--- src/rtl/dram_ctrl.sv ---
// Single-word DRAM controller: takes one bus request at a time and sequences
// PRE/ACT/READ/WRITE on the DRAM pins with programmable gaps, keeping the last row open.
module dram_ctrl #(
  parameter int T_RCD      = 5,
  parameter int T_RP       = 5,
  parameter int T_WR       = 5,
  parameter int RD_TIMEOUT = 64
) (
  input  logic        cpu_clk,
  input  logic        cpu_rst,
  input  logic        req_valid,
  output logic        req_ready,
  input  logic        req_we,
  input  logic [3:0]  req_strb,
  input  logic [20:0] req_addr,
  input  logic [31:0] req_wdata,
  output logic        rsp_valid,
  output logic [31:0] rsp_rdata,
  output logic        rsp_err,
  output logic        DRAM_CSn,
  output logic        DRAM_RASn,
  output logic        DRAM_CASn,
  output logic [3:0]  DRAM_WEn,
  output logic [10:0] DRAM_A,
  output logic [31:0] DRAM_D,
  input  logic        DRAM_valid,
  input  logic [31:0] DRAM_Q
);
  localparam int MAX_AB = (T_RCD > T_RP) ? T_RCD : T_RP;
  localparam int MAX_CD = (T_WR > RD_TIMEOUT) ? T_WR : RD_TIMEOUT;
  localparam int MAX_T  = (MAX_AB > MAX_CD) ? MAX_AB : MAX_CD;
  localparam int CW     = $clog2(MAX_T) + 1;

  // Counters hold (cycles - 1); the last wait cycle is the one with cnt == 0.
  // The read timeout loads one less because its response leaves through a register.
  localparam logic [CW-1:0] RP_LOAD  = CW'(T_RP - 1);
  localparam logic [CW-1:0] RCD_LOAD = CW'(T_RCD - 1);
  localparam logic [CW-1:0] WR_LOAD  = CW'(T_WR - 1);
  localparam logic [CW-1:0] RD_LOAD  = CW'(RD_TIMEOUT - 2);
  localparam logic [CW-1:0] CNT_ONE  = CW'(1);

  typedef enum logic [2:0] {
    S_IDLE, S_PRE, S_PRE_WAIT, S_ACT, S_ACT_WAIT, S_RW, S_RD_WAIT, S_WR_WAIT
  } state_t;

  state_t        state, state_next;
  logic [CW-1:0] cnt;
  logic          row_open;
  logic [10:0]   open_row;
  logic          we_q;
  logic [3:0]    strb_q;
  logic [20:0]   addr_q;
  logic [31:0]   wdata_q;

  logic          handshake;
  logic          cur_we;
  logic [3:0]    cur_strb;
  logic [20:0]   cur_addr;
  logic [31:0]   cur_wdata;

  logic          ready_d, rsp_valid_d, rsp_err_d;
  logic [31:0]   rsp_rdata_d;
  logic          csn_d, rasn_d, casn_d;
  logic [3:0]    wen_d;
  logic [10:0]   a_d;
  logic [31:0]   d_d;

  assign handshake = req_valid && req_ready;

  // Commands leave the IDLE state in the same edge the request is latched.
  assign cur_we    = (state == S_IDLE) ? req_we    : we_q;
  assign cur_strb  = (state == S_IDLE) ? req_strb  : strb_q;
  assign cur_addr  = (state == S_IDLE) ? req_addr  : addr_q;
  assign cur_wdata = (state == S_IDLE) ? req_wdata : wdata_q;

  // NOTE: sequential state uses non-blocking assignments so every register samples pre-edge values.
  always_ff @(posedge cpu_clk or negedge cpu_rst) begin
    if (!cpu_rst) begin
      state    <= S_IDLE;
      cnt      <= '0;
      row_open <= 1'b0;
      open_row <= '0;
      we_q     <= 1'b0;
      strb_q   <= '0;
      addr_q   <= '0;
      wdata_q  <= '0;
    end else begin
      state <= state_next;
      if (state_next != state) begin
        case (state_next)
          S_PRE_WAIT: cnt <= RP_LOAD;
          S_ACT_WAIT: cnt <= RCD_LOAD;
          S_RD_WAIT:  cnt <= RD_LOAD;
          S_WR_WAIT:  cnt <= WR_LOAD;
          default:    cnt <= '0;
        endcase
      end else if (cnt != '0) begin
        cnt <= cnt - CNT_ONE;
      end
      if (state_next == S_ACT) begin
        row_open <= 1'b1;
        open_row <= cur_addr[20:10];
      end
      if (handshake) begin
        we_q    <= req_we;
        strb_q  <= req_strb;
        addr_q  <= req_addr;
        wdata_q <= req_wdata;
      end
    end
  end

  always_comb begin
    state_next = state;
    case (state)
      S_IDLE: begin
        if (handshake) begin
          if (!row_open)                          state_next = S_ACT;
          else if (req_addr[20:10] == open_row)   state_next = S_RW;
          else                                    state_next = S_PRE;
        end
      end
      S_PRE:      state_next = S_PRE_WAIT;
      S_PRE_WAIT: if (cnt == '0) state_next = S_ACT;
      S_ACT:      state_next = S_ACT_WAIT;
      S_ACT_WAIT: if (cnt == '0) state_next = S_RW;
      S_RW:       state_next = we_q ? S_WR_WAIT : S_RD_WAIT;
      S_RD_WAIT:  if (DRAM_valid || cnt == '0) state_next = S_IDLE;
      S_WR_WAIT:  if (cnt == '0) state_next = S_IDLE;
      default:    state_next = S_IDLE;
    endcase
  end

  // Pin values are decoded from the state being entered, so each command is
  // visible on the pins for exactly the one cycle its state lasts.
  always_comb begin
    // NOTE: every output gets a default first so no path leaves a latch behind.
    ready_d     = (state == S_IDLE) && (state_next == S_IDLE);
    csn_d       = 1'b1;
    rasn_d      = 1'b1;
    casn_d      = 1'b1;
    wen_d       = 4'hF;
    a_d         = DRAM_A;
    d_d         = DRAM_D;
    rsp_valid_d = 1'b0;
    rsp_rdata_d = rsp_rdata;
    rsp_err_d   = rsp_err;
    case (state_next)
      S_PRE: begin
        csn_d  = 1'b0;
        rasn_d = 1'b0;
        wen_d  = 4'h0;
      end
      S_ACT: begin
        csn_d  = 1'b0;
        rasn_d = 1'b0;
        a_d    = cur_addr[20:10];
      end
      S_RW: begin
        csn_d  = 1'b0;
        casn_d = 1'b0;
        a_d    = {1'b0, cur_addr[9:0]};
        if (cur_we) begin
          wen_d = ~cur_strb;
          d_d   = cur_wdata;
        end
      end
      default: ;
    endcase
    if (state == S_RD_WAIT && DRAM_valid) begin
      rsp_valid_d = 1'b1;
      rsp_rdata_d = DRAM_Q;
      rsp_err_d   = 1'b0;
    end else if (state == S_RD_WAIT && cnt == '0) begin
      rsp_valid_d = 1'b1;
      rsp_rdata_d = '0;
      rsp_err_d   = 1'b1;
    end else if (state == S_WR_WAIT && cnt == '0) begin
      rsp_valid_d = 1'b1;
      rsp_err_d   = 1'b0;
    end
  end

  always_ff @(posedge cpu_clk or negedge cpu_rst) begin
    if (!cpu_rst) begin
      req_ready <= 1'b0;
      rsp_valid <= 1'b0;
      rsp_rdata <= '0;
      rsp_err   <= 1'b0;
      DRAM_CSn  <= 1'b1;
      DRAM_RASn <= 1'b1;
      DRAM_CASn <= 1'b1;
      DRAM_WEn  <= 4'hF;
      DRAM_A    <= '0;
      DRAM_D    <= '0;
    end else begin
      req_ready <= ready_d;
      rsp_valid <= rsp_valid_d;
      rsp_rdata <= rsp_rdata_d;
      rsp_err   <= rsp_err_d;
      DRAM_CSn  <= csn_d;
      DRAM_RASn <= rasn_d;
      DRAM_CASn <= casn_d;
      DRAM_WEn  <= wen_d;
      DRAM_A    <= a_d;
      DRAM_D    <= d_d;
    end
  end

endmodule

--- config.mk ---
export PLATFORM = asap7
export DESIGN_NAME = dram_ctrl
export DESIGN_NICKNAME = d
export VERILOG_FILES = /design/src/rtl/dram_ctrl.sv
export SDC_FILE = /design/constraint.sdc
export NUM_CORES = 1
export LEC_CHECK = 0
export ABC_AREA = 0
export BUFFER_PORTS_ARGS = -buffer_cell BUFx2_ASAP7_75t_R
export CELL_PAD_IN_SITES_DETAIL_PLACEMENT = 2
export CELL_PAD_IN_SITES_GLOBAL_PLACEMENT = 2
export CORE_MARGIN = 1.5
export CORE_UTILIZATION = 41
export CORNER = WC
export CTS_CLUSTER_SIZE = 20
export DETAILED_ROUTE_END_ITERATION = 10
export PLACE_DENSITY = 0.95
export SLEW_MARGIN = 10
export SYNTH_ARGS = -nofsm -noshare
export SYNTH_HDL_FRONTEND = slang
export SYNTH_SLANG_ARGS = --single-unit
--- constraint.sdc ---
# times in ps, capacitances in fF
create_clock -name cpu_clk -period 1500 [get_ports cpu_clk]
set_input_delay 450 -clock cpu_clk [delete_from_list [all_inputs] [get_ports cpu_clk]]
set_output_delay 450 -clock cpu_clk [all_outputs]
set_load 5 [all_outputs]
* Yosys cells after proc, flatten, opt, wreduce, memory -nomap -nowiden
Cells that the tools add are included.
** Word-level totals
- Register bits :: 165
- Input port bits :: 94
- Output and inout bits :: 85
- Logic and storage cells :: 84
** Cells by class
- Add/sub/neg operators :: 1
- Equality and inequality tests :: 16
- Mux-type cells :: 30
- Bitwise gates (word level) :: 1
- Reduce and logical (&&, ||, !) cells :: 18
** Operator list (number)
- 32-bit 2-to-1 mux :: 3
- 3-bit == test, second input constant :: 8
- 3-bit case mux with 8 select lines :: 1
- 11-bit case mux with 2 select lines :: 1
- 21-bit 2-to-1 mux :: 1
- 3-bit 2-to-1 mux :: 7
- 7-bit 2-to-1 mux :: 2
- 3-bit by 2-bit == test with 1-bit output, second input constant :: 4
- 6-bit case mux with 2 select lines :: 1
- 11-bit == test :: 1
- 1-bit 2-to-1 mux :: 11
- 4-bit 2-to-1 mux :: 2
- 4-bit case mux with 2 select lines :: 1
- 7-bit zero test :: 1
- 7-bit nonzero test :: 1
- 7-bit by 1-bit subtractor with 7-bit output, second input constant :: 1
- 3-bit by 1-bit == test with 1-bit output, second input constant :: 2
- 3-bit zero test :: 2
- 2-bit nonzero test :: 3
- 3-bit OR reduction :: 2
- 1-bit logical AND :: 5
- 4-bit inverter :: 1
- 3-bit != test :: 1
- 3-bit nonzero test :: 1
- 3 further kinds :: 3

* Longest topological paths before layout
Gate-level depths: netlist of the first run.
- Depth after elaboration :: 9
- Mapped depth :: 11
- Gate-level depth less buffers :: 9

* Worst setup path after synthesis of the first run
OpenSTA, ideal clock, no wires.
- Path type :: in2reg
- Start point :: input port req_addr[20]
- End point :: register DRAM_D[10]
- Setup time :: 34.0 ps
- Arrival time :: 826.8 ps
- Required time :: 1466.0 ps
- Path slack :: 639.2 ps
- Cell stages on the path :: 9
- Buffers on the path :: 2
- Cell sequence :: XNOR2x2 -> OR5x1 -> OR4x1 -> AND2x4 -> OR3x1 -> BUFx6f -> BUFx12f -> NAND2x1 -> OA21x2
** Between the ends
- Longest elaborated chain between the ends :: 7
** RTL lines
- from (decl) :: RTL line 15 : input logic [20:0] req_addr,
- 11-bit == test :: RTL line 119 : else if (req_addr[20:10] == open_row) state_next = S_RW;
- 3-bit 2-to-1 mux :: RTL line 119
- 3-bit 2-to-1 mux :: RTL line 118 : if (!row_open) state_next = S_ACT;
- 3-bit 2-to-1 mux :: RTL line 117 : if (handshake) begin
- 3-bit case mux with 8 select lines :: RTL line 115 : case (state)
- 3-bit == test :: RTL line 148 : case (state_next)
- 2-bit AND reduction (no line)
- to (signal assigned) :: RTL line 195 : DRAM_D <= '0;
- to (signal assigned) :: RTL line 206 : DRAM_D <= d_d;
- to (decl) :: RTL line 25 : output logic [31:0] DRAM_D,
No other way between the ends.
A chain may end at the register's enable or synchronous reset.

* Worst setup path in the final report of the first run
- Start point :: input port DRAM_valid
- End point :: register DRAM_D[20]
** Between the ends
- Longest elaborated chain between the ends :: 5
** RTL lines
- from (decl) :: RTL line 26 : input logic DRAM_valid,
- 1-bit logical OR :: RTL line 128 : S_RD_WAIT: if (DRAM_valid || cnt == '0) state_next = S_IDLE;
- 3-bit 2-to-1 mux :: RTL line 128
- 3-bit case mux with 8 select lines :: RTL line 115
- 3-bit == test :: RTL line 148
- 2-bit AND reduction (no line)
No other way between the ends.

==> flow_summary_export.csv, run 1 <==
group,metric,value,unit
run_status,status,"finished clean",
yosys,synth.largest_area_cell,"DFFASRHQNx1",
timing,finalMaxSlewViolations,0,
min_path,hold_class,"register to register",
setup_path,crit_chain,"BUFx2 -> AND2x2 -> NOR2x1 -> AO22x2 -> AO21x2 -> OR3x1 -> BUFx5 -> NAND2x1 -> OA21x2",
pwr,p_per_area,4160,mW/mm^2
floorplanning,dieWidth,20.0,um
final_layout,finish.net_count,1176,
timing,rsz0062_at_grt,"false",
route,finalWirelength,2940,um
timing,tns,0,ps
pwr,vdd_drop_max,1.25,mV
setup_path,path_buf_inv,2,
setup_path,slowest_stage,"AND2x2",
cts,clk_latency,130,ps
setup_path,critPathRequiredTime,1588,ps
yosys,yosysWarnings,1,
global_route,grt_overflow_total,0,
timing,finalHoldViolCount,0,
cts,clk_pin_slew_worst_paths,28,ps
route,drc,0,
yosys,seq_area_frac_synth,0.528,
cts,numCtsBuffers,17,
cts,postCtsSetupBuffers,0,
yosys,syn_area,118,um^2
route,wl_m4,219,um
setup_path,crit_fanout,64,
route,m3_length,1500,um
timing,slew_headroom,0.170,
placed_design,dpl.hpwl,2040,um
route,num_vias,8259,
global_route,gr-usage-all-layers,0.0865,
final_layout,final_common_cell,"BUFx2",
placed_design,port-buffer-count,178,
final_layout,nFillCells,1830,
yosys,ys_types,43,
setup_path,crit_path_start_kind,"input pin",
global_route,grt_max_degree,88,
route,dr.pass1.iters,4,
yosys,syn_area_per_cell,0.149,um^2
final_layout,drive_gt1_frac,0.287,
floorplanning,core,284,um^2
setup_path,crit_type,"input pin to register",
setup_path,arrival,998,ps
timing,fin_skew,10.8,ps
floorplanning,io_pins,179,
pwr,leakagePower,1250,nW
route,vias_per_cell,6.78,
timing,worst_pin_slew,265,ps
yosys,ys_seq_elements,165,
route,avgRoutedWirePerCell,2.42,um
setup_path,crit_family,"simple AND/OR/NAND/NOR gates",
final_layout,final_cell_mix,"180 x BUFx2, 165 x DFFASRHQNx1, 165 x TIEHIx1, 112 x NOR2x1, 111 x AO21x1",
floorplanning,start_util,0.417,
run,cap_violations,0,
floorplanning,row_count,62,
cts,h-tree-depth,4,
timing,period_needed,910,ps
cts,ctsLongestPathBuffers,2,
timing,fin_crit_sh,0.606,
setup_path,end_kind,"register",
timing,max_freq,1.10,GHz
cts,clock_sinks,165,
placed_design,gp_congestion,0.531,
placed_design,place_area,136,um^2
yosys,syn_inst,794,
timing,setup_viol,0,
route,wl_m2,1060,um
final_layout,stdcell_area,142,um^2
setup_path,slowest_delay,93,ps
yosys,synthTopCellsByArea,"DFFASRHQNx1 53%, NOR2x1 8.3%, AO21x1 8.2%, NAND2x1 4.4%, BUFx2 4.2%",
final_layout,n_antenna_cell,0,
cts,cts.repair.resized,0,
final_layout,area_growth,20.0,%
yosys,synth_top_cell_area_share,0.528,
global_route,grt_pass1_wl,4450,um
global_route,grt_pass1_vias,8155,
cts,cts_tree,"done",
cts,cts_hold_buf,0,
floorplanning,fp.dieArea,400,um^2
cts,cts_root_buffer,"BUFx4",
route,drtAntennaViolNets,0,
route,drt-initial-drc-count,198,
floorplanning,die_y,20.0,um
## synthesized netlist by cell type (all sizes together)
master / n
AOI211: 3
AO22: 2
OA211: 12
AO31: 1
NAND3: 2
TIEHI: 1
DFFASRHQN: 165
NOR2: 112
OAI21: 2
AO221: 10
XNOR2: 11
OR5: 2
BUF: 82
OR4: 2
OR3: 7
AND3: 5
OR2: 3
AO32: 34
OA21: 44
AOI221: 1
MAJ: 1
AO21: 112
AOI21: 5
XOR2: 2
NAND2: 59
AND5: 2
AND4: 1
INV: 96
AND2: 15
## registers in the layout, summed over array words and instances, names as in the netlist
| name | flops |
|---|---|
| DRAM_D | 32 |
| DRAM_CSn | 1 |
| open_row | 11 |
| rsp_valid | 1 |
| addr_q | 21 |
| DRAM_RASn | 1 |
| strb_q | 4 |
| rsp_rdata | 32 |
| wdata_q | 32 |
| req_ready | 1 |
| DRAM_WEn | 4 |
| row_open | 1 |
| DRAM_CASn | 1 |
| state | 3 |
| cnt | 7 |
| DRAM_A | 11 |
| rsp_err | 1 |
| we_q | 1 |
## routing by layer
layer,part of all wire,track usage,up-vias
M7,0,0,-
M6,0,0,0
M5,0.056,0.0333,0
M4,0.074,0.0256,143
M3,0.51,0.183,426
M2,0.36,0.180,4699
M1,-,-,2991
## final timing paths
path                                    from       endpoint  slack [ps]  depth (start not counted)
min in group asynchronous            cpu_rst  rsp_rdata[12]         331                          1
worst max register to register      state[0]     DRAM_D[20]         736                          8
worst min-delay path            open_row[10]   open_row[10]          90                          1
worst min register to register  open_row[10]   open_row[10]          90                          1
worst max-delay path              DRAM_valid     DRAM_D[20]         590                          9
max in group asynchronous            cpu_rst      DRAM_CASn         922                          2
## power by group
part	internal, W	switching, W	leakage (nW)
Sequential	0.000175	0.0000359	403
Combinational	0.000127	0.000161	745
Clock	0.0000473	0.0000434	104
Total	0.000349	0.000241	1250
## kinds of logic (layout without fill, tap and decap cells)
| group | after synthesis | after routing | synth area share |
|---|---|---|---|
| AO/OA/AOI/OAI | 226 | 226 | 0.196 |
| XOR/XNOR | 13 | 13 | 0.0177 |
| adder cells (fa/ha/maj) | 1 | 1 | 0.00111 |
| buffers and inverters | 178 | 315 | 0.0959 |
| flip-flops | 165 | 165 | 0.528 |
| other | 1 | 165 | 0.000369 |
| AND/OR/NAND/NOR | 210 | 210 | 0.161 |
## stage by stage
stage | total power, W | hold WS, ps | utilization | cells | setup WS [ps]
2_1_floorplan | 0.000455 | 86.1 | - | 958 | 639
3_3_place_gp | 0.000492 | 89.4 | 0.479 | 1185 | 502
3_5_place_dp | 0.000500 | 90.6 | 0.479 | 1185 | 491
4_1_cts | 0.000593 | 90.3 | 0.500 | 1217 | 618
5_1_grt | 0.000612 | 93.7 | 0.501 | 1219 | 591
6_report | 0.000591 | 89.6 | 0.501 | 1219 | 590
## final cells by class
| type | count | area [um^2] | area share |
|---|---|---|---|
| Multi-Input combinational cell | 450 | 44.5 | 0.313 |
| Timing Repair Buffer | 187 | 14.1 | 0.0989 |
| Tap cell | 124 | 3.62 | 0.0254 |
| Tie cell | 165 | 7.22 | 0.0508 |
| Sequential cell | 165 | 62.5 | 0.440 |
| Clock buffer | 20 | 3.95 | 0.0278 |
| Inverter | 96 | 4.29 | 0.0302 |
| Clock inverter | 12 | 1.95 | 0.0138 |
Note: power is estimated with default switching activity, not from simulation.
==> run 2: changes to the inputs <==
Settings changed: CORE_UTILIZATION 41 to 38, PLACE_DENSITY 0.95 to 0.93.
Clock period 1500 ps to 900 ps, I/O delays scaled along.
==> run 2 against run 1 <==
  * Hold slack lost 0.85 ps
  * Global-route usage shrank 0.43 points
  * Via count is essentially flat
  * Clock skew grew 0.69 ps
  * Clock power grew 66%
  * Final area grew 0.89%
  * Critical path depth shrank 1
  * First-iteration DRC count grew 32%
==> flow_summary_export.csv, run 2 (synthesis gave the netlist of run 1 again) <==
group,metric,value,unit
run_status,status,"finished clean",
setup_path,end_kind,"register",
min_path,whs_path_depth,1,
route,finalWirelength,2920,um
cts,h-tree-depth,4,
placed_design,gp_congestion,0.541,
cts,cts.repair.resized,0,
pwr,total_power,0.000982,W
final_layout,nFillCells,1918,
cts,cts_tree,"done",
route,dr.pass1.iters,4,
cts,numCtsBuffers,17,
run,cap_violations,0,
timing,period_needed,682,ps
timing,worst_pin_slew,268,ps
setup_path,crit_type,"register to register",
placed_design,place_ws,124,ps
global_route,gr-usage-all-layers,0.0822,
global_route,grt_max_degree,86,
final_layout,area_growth,21.1,%
timing,tns,0,ps
route,vias_per_cell,6.73,
setup_path,r2r-end,"DRAM_D[22]",
final_layout,n_antenna_cell,0,
cts,ctsLongestPathBuffers,2,
setup_path,rrSetupSlack,218,ps
min_path,hold_class,"register to register",
setup_path,timing.rr.start,"state[0]",
timing,max_freq,1.47,GHz
setup_path,arrival,776,ps
final_layout,drive_gt1_frac,0.289,
timing,rsz0062_at_grt,"false",
placed_design,port-buffer-count,178,
floorplanning,fp.dieArea,426,um^2
timing,fin_skew,11.5,ps
setup_path,crit_path_start_kind,"register",
global_route,grt_overflow_total,0,
cts,clk_latency,129,ps
placed_design,dpl.hpwl,2090,um
pwr,p_per_area,6850,mW/mm^2
cts,clock_sinks,165,
pwr,leakagePower,1260,nW
floorplanning,start_util,0.389,
timing,finalHoldViolCount,0,
cts,cts_root_buffer,"BUFx4",
timing,fin_crit_sh,0.758,
route,num_vias,8257,
final_layout,final_cell_mix,"183 x BUFx2, 165 x DFFASRHQNx1, 165 x TIEHIx1, 112 x NOR2x1, 111 x AO21x1",
floorplanning,io_pins,179,
route,drt-initial-drc-count,261,
route,avgRoutedWirePerCell,2.38,um
min_path,holdPathEnd,"open_row[10]",
cts,cts_hold_buf,0,
floorplanning,dieWidth,20.7,um
final_layout,finish.net_count,1180,
cts,postCtsSetupBuffers,0,
setup_path,crit_fanout,32,
timing,setup_viol,0,
floorplanning,row_count,64,
min_path,worstHoldStart,"open_row[10]",
global_route,grt_pass1_vias,8079,
route,drc,0,
placed_design,placedCellCount,1195,
route,drtAntennaViolNets,0,
global_route,grt_pass1_wl,4470,um
setup_path,critPathRequiredTime,994,ps
setup_path,reg2reg_depth,8,
floorplanning,core,304,um^2
timing,hold_ws,88.7,ps
final_layout,reg_top3,"DRAM_D x32, rsp_rdata x32, wdata_q x32",
final_layout,final_common_cell,"BUFx2",
timing,slew_headroom,0.163,
final_layout,stdcell_count,1227,
timing,finalMaxSlewViolations,0,
timing,fin_ws,218,ps
floorplanning,die_y,20.7,um
cts,clk_pin_slew_worst_paths,31,ps
pwr,vdd_drop_max,1.93,mV
-- run 2: critical path, stage by stage (launching register included) --
cell,delay (ps)
DFFASRHQNx1,166
NAND3x1,65
BUFx3,92
NOR2x1,36
AO21x1,54
OR3x1,90
BUFx6f,67
NAND2x1,27
OA21x2,34
-- run 2: area by class of cell --
class,count,area (um^2),share of cell area
Sequential cell,165,62.5,0.436
Multi-Input combinational cell,450,44.5,0.310
Timing Repair Buffer,191,14.4,0.101
Tie cell,165,7.22,0.0503
Inverter,96,4.29,0.0299
Tap cell,128,3.73,0.0260
Clock buffer,18,3.57,0.0249
Clock inverter,14,3.09,0.0216
-- run 2: how the worst max path moves through the flow --
stage                  from    endpoint  slack, ps  cells after the start
3_3_place_gp   req_addr[20]  DRAM_D[20]        124                      9
3_5_place_dp   req_addr[20]  DRAM_D[22]        124                      9
6_report           state[0]  DRAM_D[22]        218                      8
4_1_cts            state[0]  DRAM_D[21]        215                      8
5_1_grt            state[0]  DRAM_D[26]        187                      8
2_1_floorplan  req_addr[20]  DRAM_D[10]        219                      9
-- run 2: metal layers --
layer  vias to the layer above  track usage  wire length [um]
M1                        2998            -                 -
M2                        4728        0.167              1030
M3                         386        0.175              1510
M4                         143       0.0245               201
M5                           2       0.0338               177
M6                           0            0                 0
M7                           -            0                 0
-- run 2: report_power, final --
part / internal (W) / switching, W / total (W) / leakage [nW]
Clock: 0.0000743 / 0.0000762 / 0.000151 / 102
Combinational: 0.000211 / 0.000268 / 0.000480 / 754
Sequential: 0.000292 / 0.0000594 / 0.000351 / 404
Total: 0.000577 / 0.000404 / 0.000982 / 1260
-- run 2: per-stage QoR --
step,utilization,cell area [um^2]
2_1_floorplan,-,126
3_3_place_gp,0.449,137
3_5_place_dp,0.449,137
4_1_cts,0.471,143
5_1_grt,0.471,143
6_report,0.471,143
==> run 3: changes to the inputs <==
Settings changed: ABC_AREA 0 to 1, CORE_UTILIZATION 38 to 37, PLACE_DENSITY 0.93 to 0.91.
Clock period 900 ps to 670 ps, I/O delays scaled along.
==> run 3 against run 2 <==
  * Synthesized cell count up 15%
  * Core utilization down 1.4 points
  * Global-route usage up 0.24 points
  * Sequential power up 15%
  * Final cell count up 14%
  * Synthesized area up 7.2%
  * Non-clock buffer count up 16
  * Clock skew down 3.0 ps
  * Sequential share of layout area down 3.2 points
  * Final area up 8.0%
  * Sequential cell count unchanged
  * Via count up 9.5%
==> flow_summary_export.csv, run 3 <==
group,metric,value,unit
global_route,gr-usage-all-layers,0.0845,
timing,rsz0062_at_grt,"false",
timing,fin_ws,40.1,ps
setup_path,crit_path_start_kind,"register",
global_route,grt_pass1_vias,8995,
pwr,leakagePower,1380,nW
timing,slew_headroom,0.207,
route,wl_m2,1260,um
yosys,syn_area_per_cell,0.139,um^2
setup_path,crit_fanout,19,
route,num_vias,9042,
setup_path,slowest_delay,131,ps
timing,setup_viol,0,
timing,finalHoldViolCount,0,
yosys,ys_seq_elements,165,
setup_path,arrival,720,ps
run_status,status,"finished clean",
timing,worst_pin_slew,254,ps
route,drt-initial-drc-count,171,
route,vias_per_cell,6.46,
cts,cts_root_buffer,"BUFx4",
floorplanning,io_pins,179,
final_layout,stdcell_count,1400,
setup_path,critPathRequiredTime,760,ps
setup_path,crit_chain,"NOR2x1 -> INVx1 -> AND3x1 -> NOR2x1 -> OAI21x1 -> INVx1 -> NOR3x1 -> BUFx3 -> NAND2x1 -> OAI21x1",
yosys,synthTopCellsByArea,"DFFASRHQNx1 49%, AO21x1 7.7%, NAND2x1 6.5%, NOR2x1 6.1%, INVx1 6.0%",
route,drc,0,
setup_path,path_buf_inv,3,
yosys,ys_types,27,
setup_path,crit_family,"simple AND/OR/NAND/NOR gates",
cts,cts_tree,"done",
yosys,seq_area_frac_synth,0.493,
pwr,p_per_area,8320,mW/mm^2
final_layout,final_common_cell,"BUFx2",
cts,clock_sinks,165,
timing,period_needed,630,ps
global_route,grt_overflow_total,0,
run,cap_violations,0,
final_layout,final_cell_mix,"195 x BUFx2, 173 x INVx1, 165 x DFFASRHQNx1, 165 x TIEHIx1, 112 x AO21x1",
floorplanning,die_y,21.5,um
setup_path,timing.rr.start,"state[1]",
pwr,vdd_drop_max,2.57,mV
timing,finalMaxSlewViolations,0,
min_path,whs_path_depth,1,
timing,fin_skew,8.49,ps
placed_design,placedCellCount,1369,
timing,tns,0,ps
setup_path,crit_type,"register to register",
timing,hold_ws,81.8,ps
global_route,grt_pass1_wl,4940,um
yosys,yosys-top-cells-count,"175 x INVx1, 165 x DFFASRHQNx1, 112 x AO21x1",
min_path,hold_class,"register to register",
placed_design,port-buffer-count,178,
route,avgRoutedWirePerCell,2.27,um
final_layout,drive_gt1_frac,0.222,
cts,cts.repair.resized,0,
global_route,grt_max_degree,75,
yosys,synthFlopType,"DFFASRHQNx1",
yosys,synth.largest_area_cell,"DFFASRHQNx1",
yosys,yosysWarnings,1,
timing,max_freq,1.59,GHz
floorplanning,core,339,um^2
cts,clk_pin_slew_worst_paths,24,ps
min_path,holdPathEnd,"rsp_err",
floorplanning,dieWidth,21.5,um
setup_path,rrSetupSlack,40,ps
cts,h-tree-depth,4,
final_layout,area_growth,22.0,%
setup_path,r2r-end,"open_row[10]",
cts,numCtsBuffers,17,
yosys,async_flop_share,1.00,
setup_path,reg2reg_depth,10,
yosys,syn_inst,912,
floorplanning,fp.dieArea,463,um^2
route,finalWirelength,3170,um
timing,fin_crit_sh,0.940,
setup_path,slowest_stage,"DFFASRHQNx1",
final_layout,reg_top3,"DRAM_D x32, rsp_rdata x32, wdata_q x32",
route,m3_length,1550,um
floorplanning,start_util,0.374,
floorplanning,row_count,68,
route,dr.pass1.iters,4,
setup_path,end_kind,"register",
cts,cts_hold_buf,0,
placed_design,dpl.hpwl,2340,um
placed_design,gp_congestion,0.556,
yosys,synth_top_cell_area_share,0.493,
yosys,syn_area,127,um^2
cts,clk_latency,127,ps
min_path,worstHoldStart,"rsp_err",
cts,postCtsSetupBuffers,0,
route,drtAntennaViolNets,0,
final_layout,finish.net_count,1346,
placed_design,place_ws,29.7,ps
pwr,total_power,0.00129,W
cts,ctsLongestPathBuffers,2,
yosys,synth_most_common_cell,"INVx1",
final_layout,n_antenna_cell,0,
route,wl_m4,258,um
[run 3: layer usage]
metal  up-vias  GRT usage
M7           -          0
M6           0          0
M5           2     0.0250
M4          97     0.0260
M3         429      0.173
M2        5136      0.189
M1        3378          -
[run 3: area by class of cell]
type / count / area [um^2]
clock buffers: 22 / 4.36
well taps: 136 / 3.97
clock inverters: 9 / 0.787
fillers: 2248 / 184
tie cells: 165 / 7.22
flip-flops and latches: 165 / 62.5
multi-input cells: 520 / 52.8
repair buffers: 207 / 15.5
inverters: 176 / 7.74
[run 3: through the flow]
step / area (um^2) / utilization
6_report: 155 / 0.457
5_1_grt: 155 / 0.457
3_3_place_gp: 150 / 0.442
4_1_cts: 155 / 0.457
3_5_place_dp: 150 / 0.442
2_1_floorplan: 134 / -
[run 3: worst max path at each step]
stage	startpoint	endpoint	slack [ps]	cells past startpoint
floorplan	req_valid	DRAM_D[23]	38	11
detailed placement	req_valid	open_row[10]	30	11
global route	state[1]	open_row[10]	15	10
CTS	req_ready	req_ready	36	3
finish	state[1]	open_row[10]	40	10
global placement	req_valid	DRAM_D[17]	39	12
[run 3: power breakdown]
group / internal (W) / total, W / switching (W) / leakage (nW)
clock network: 0.000111 / 0.000200 / 0.0000885 / 103
logic: 0.000263 / 0.000686 / 0.000422 / 913
registers: 0.000353 / 0.000404 / 0.0000500 / 369
total: 0.000727 / 0.00129 / 0.000561 / 1380
[run 3: cells by family (layout without fill, tap and decap cells)]
kind of cell / count (synthesis) / after routing / synth area share
and+or+nand+nor: 276 / 276 / 0.210
buffers and inverters: 226 / 414 / 0.0911
other: 1 / 165 / 0.000345
DFF: 165 / 165 / 0.493
AOI/OAI and AO/OA: 232 / 232 / 0.191
xor gates and xnor gates: 12 / 12 / 0.0152
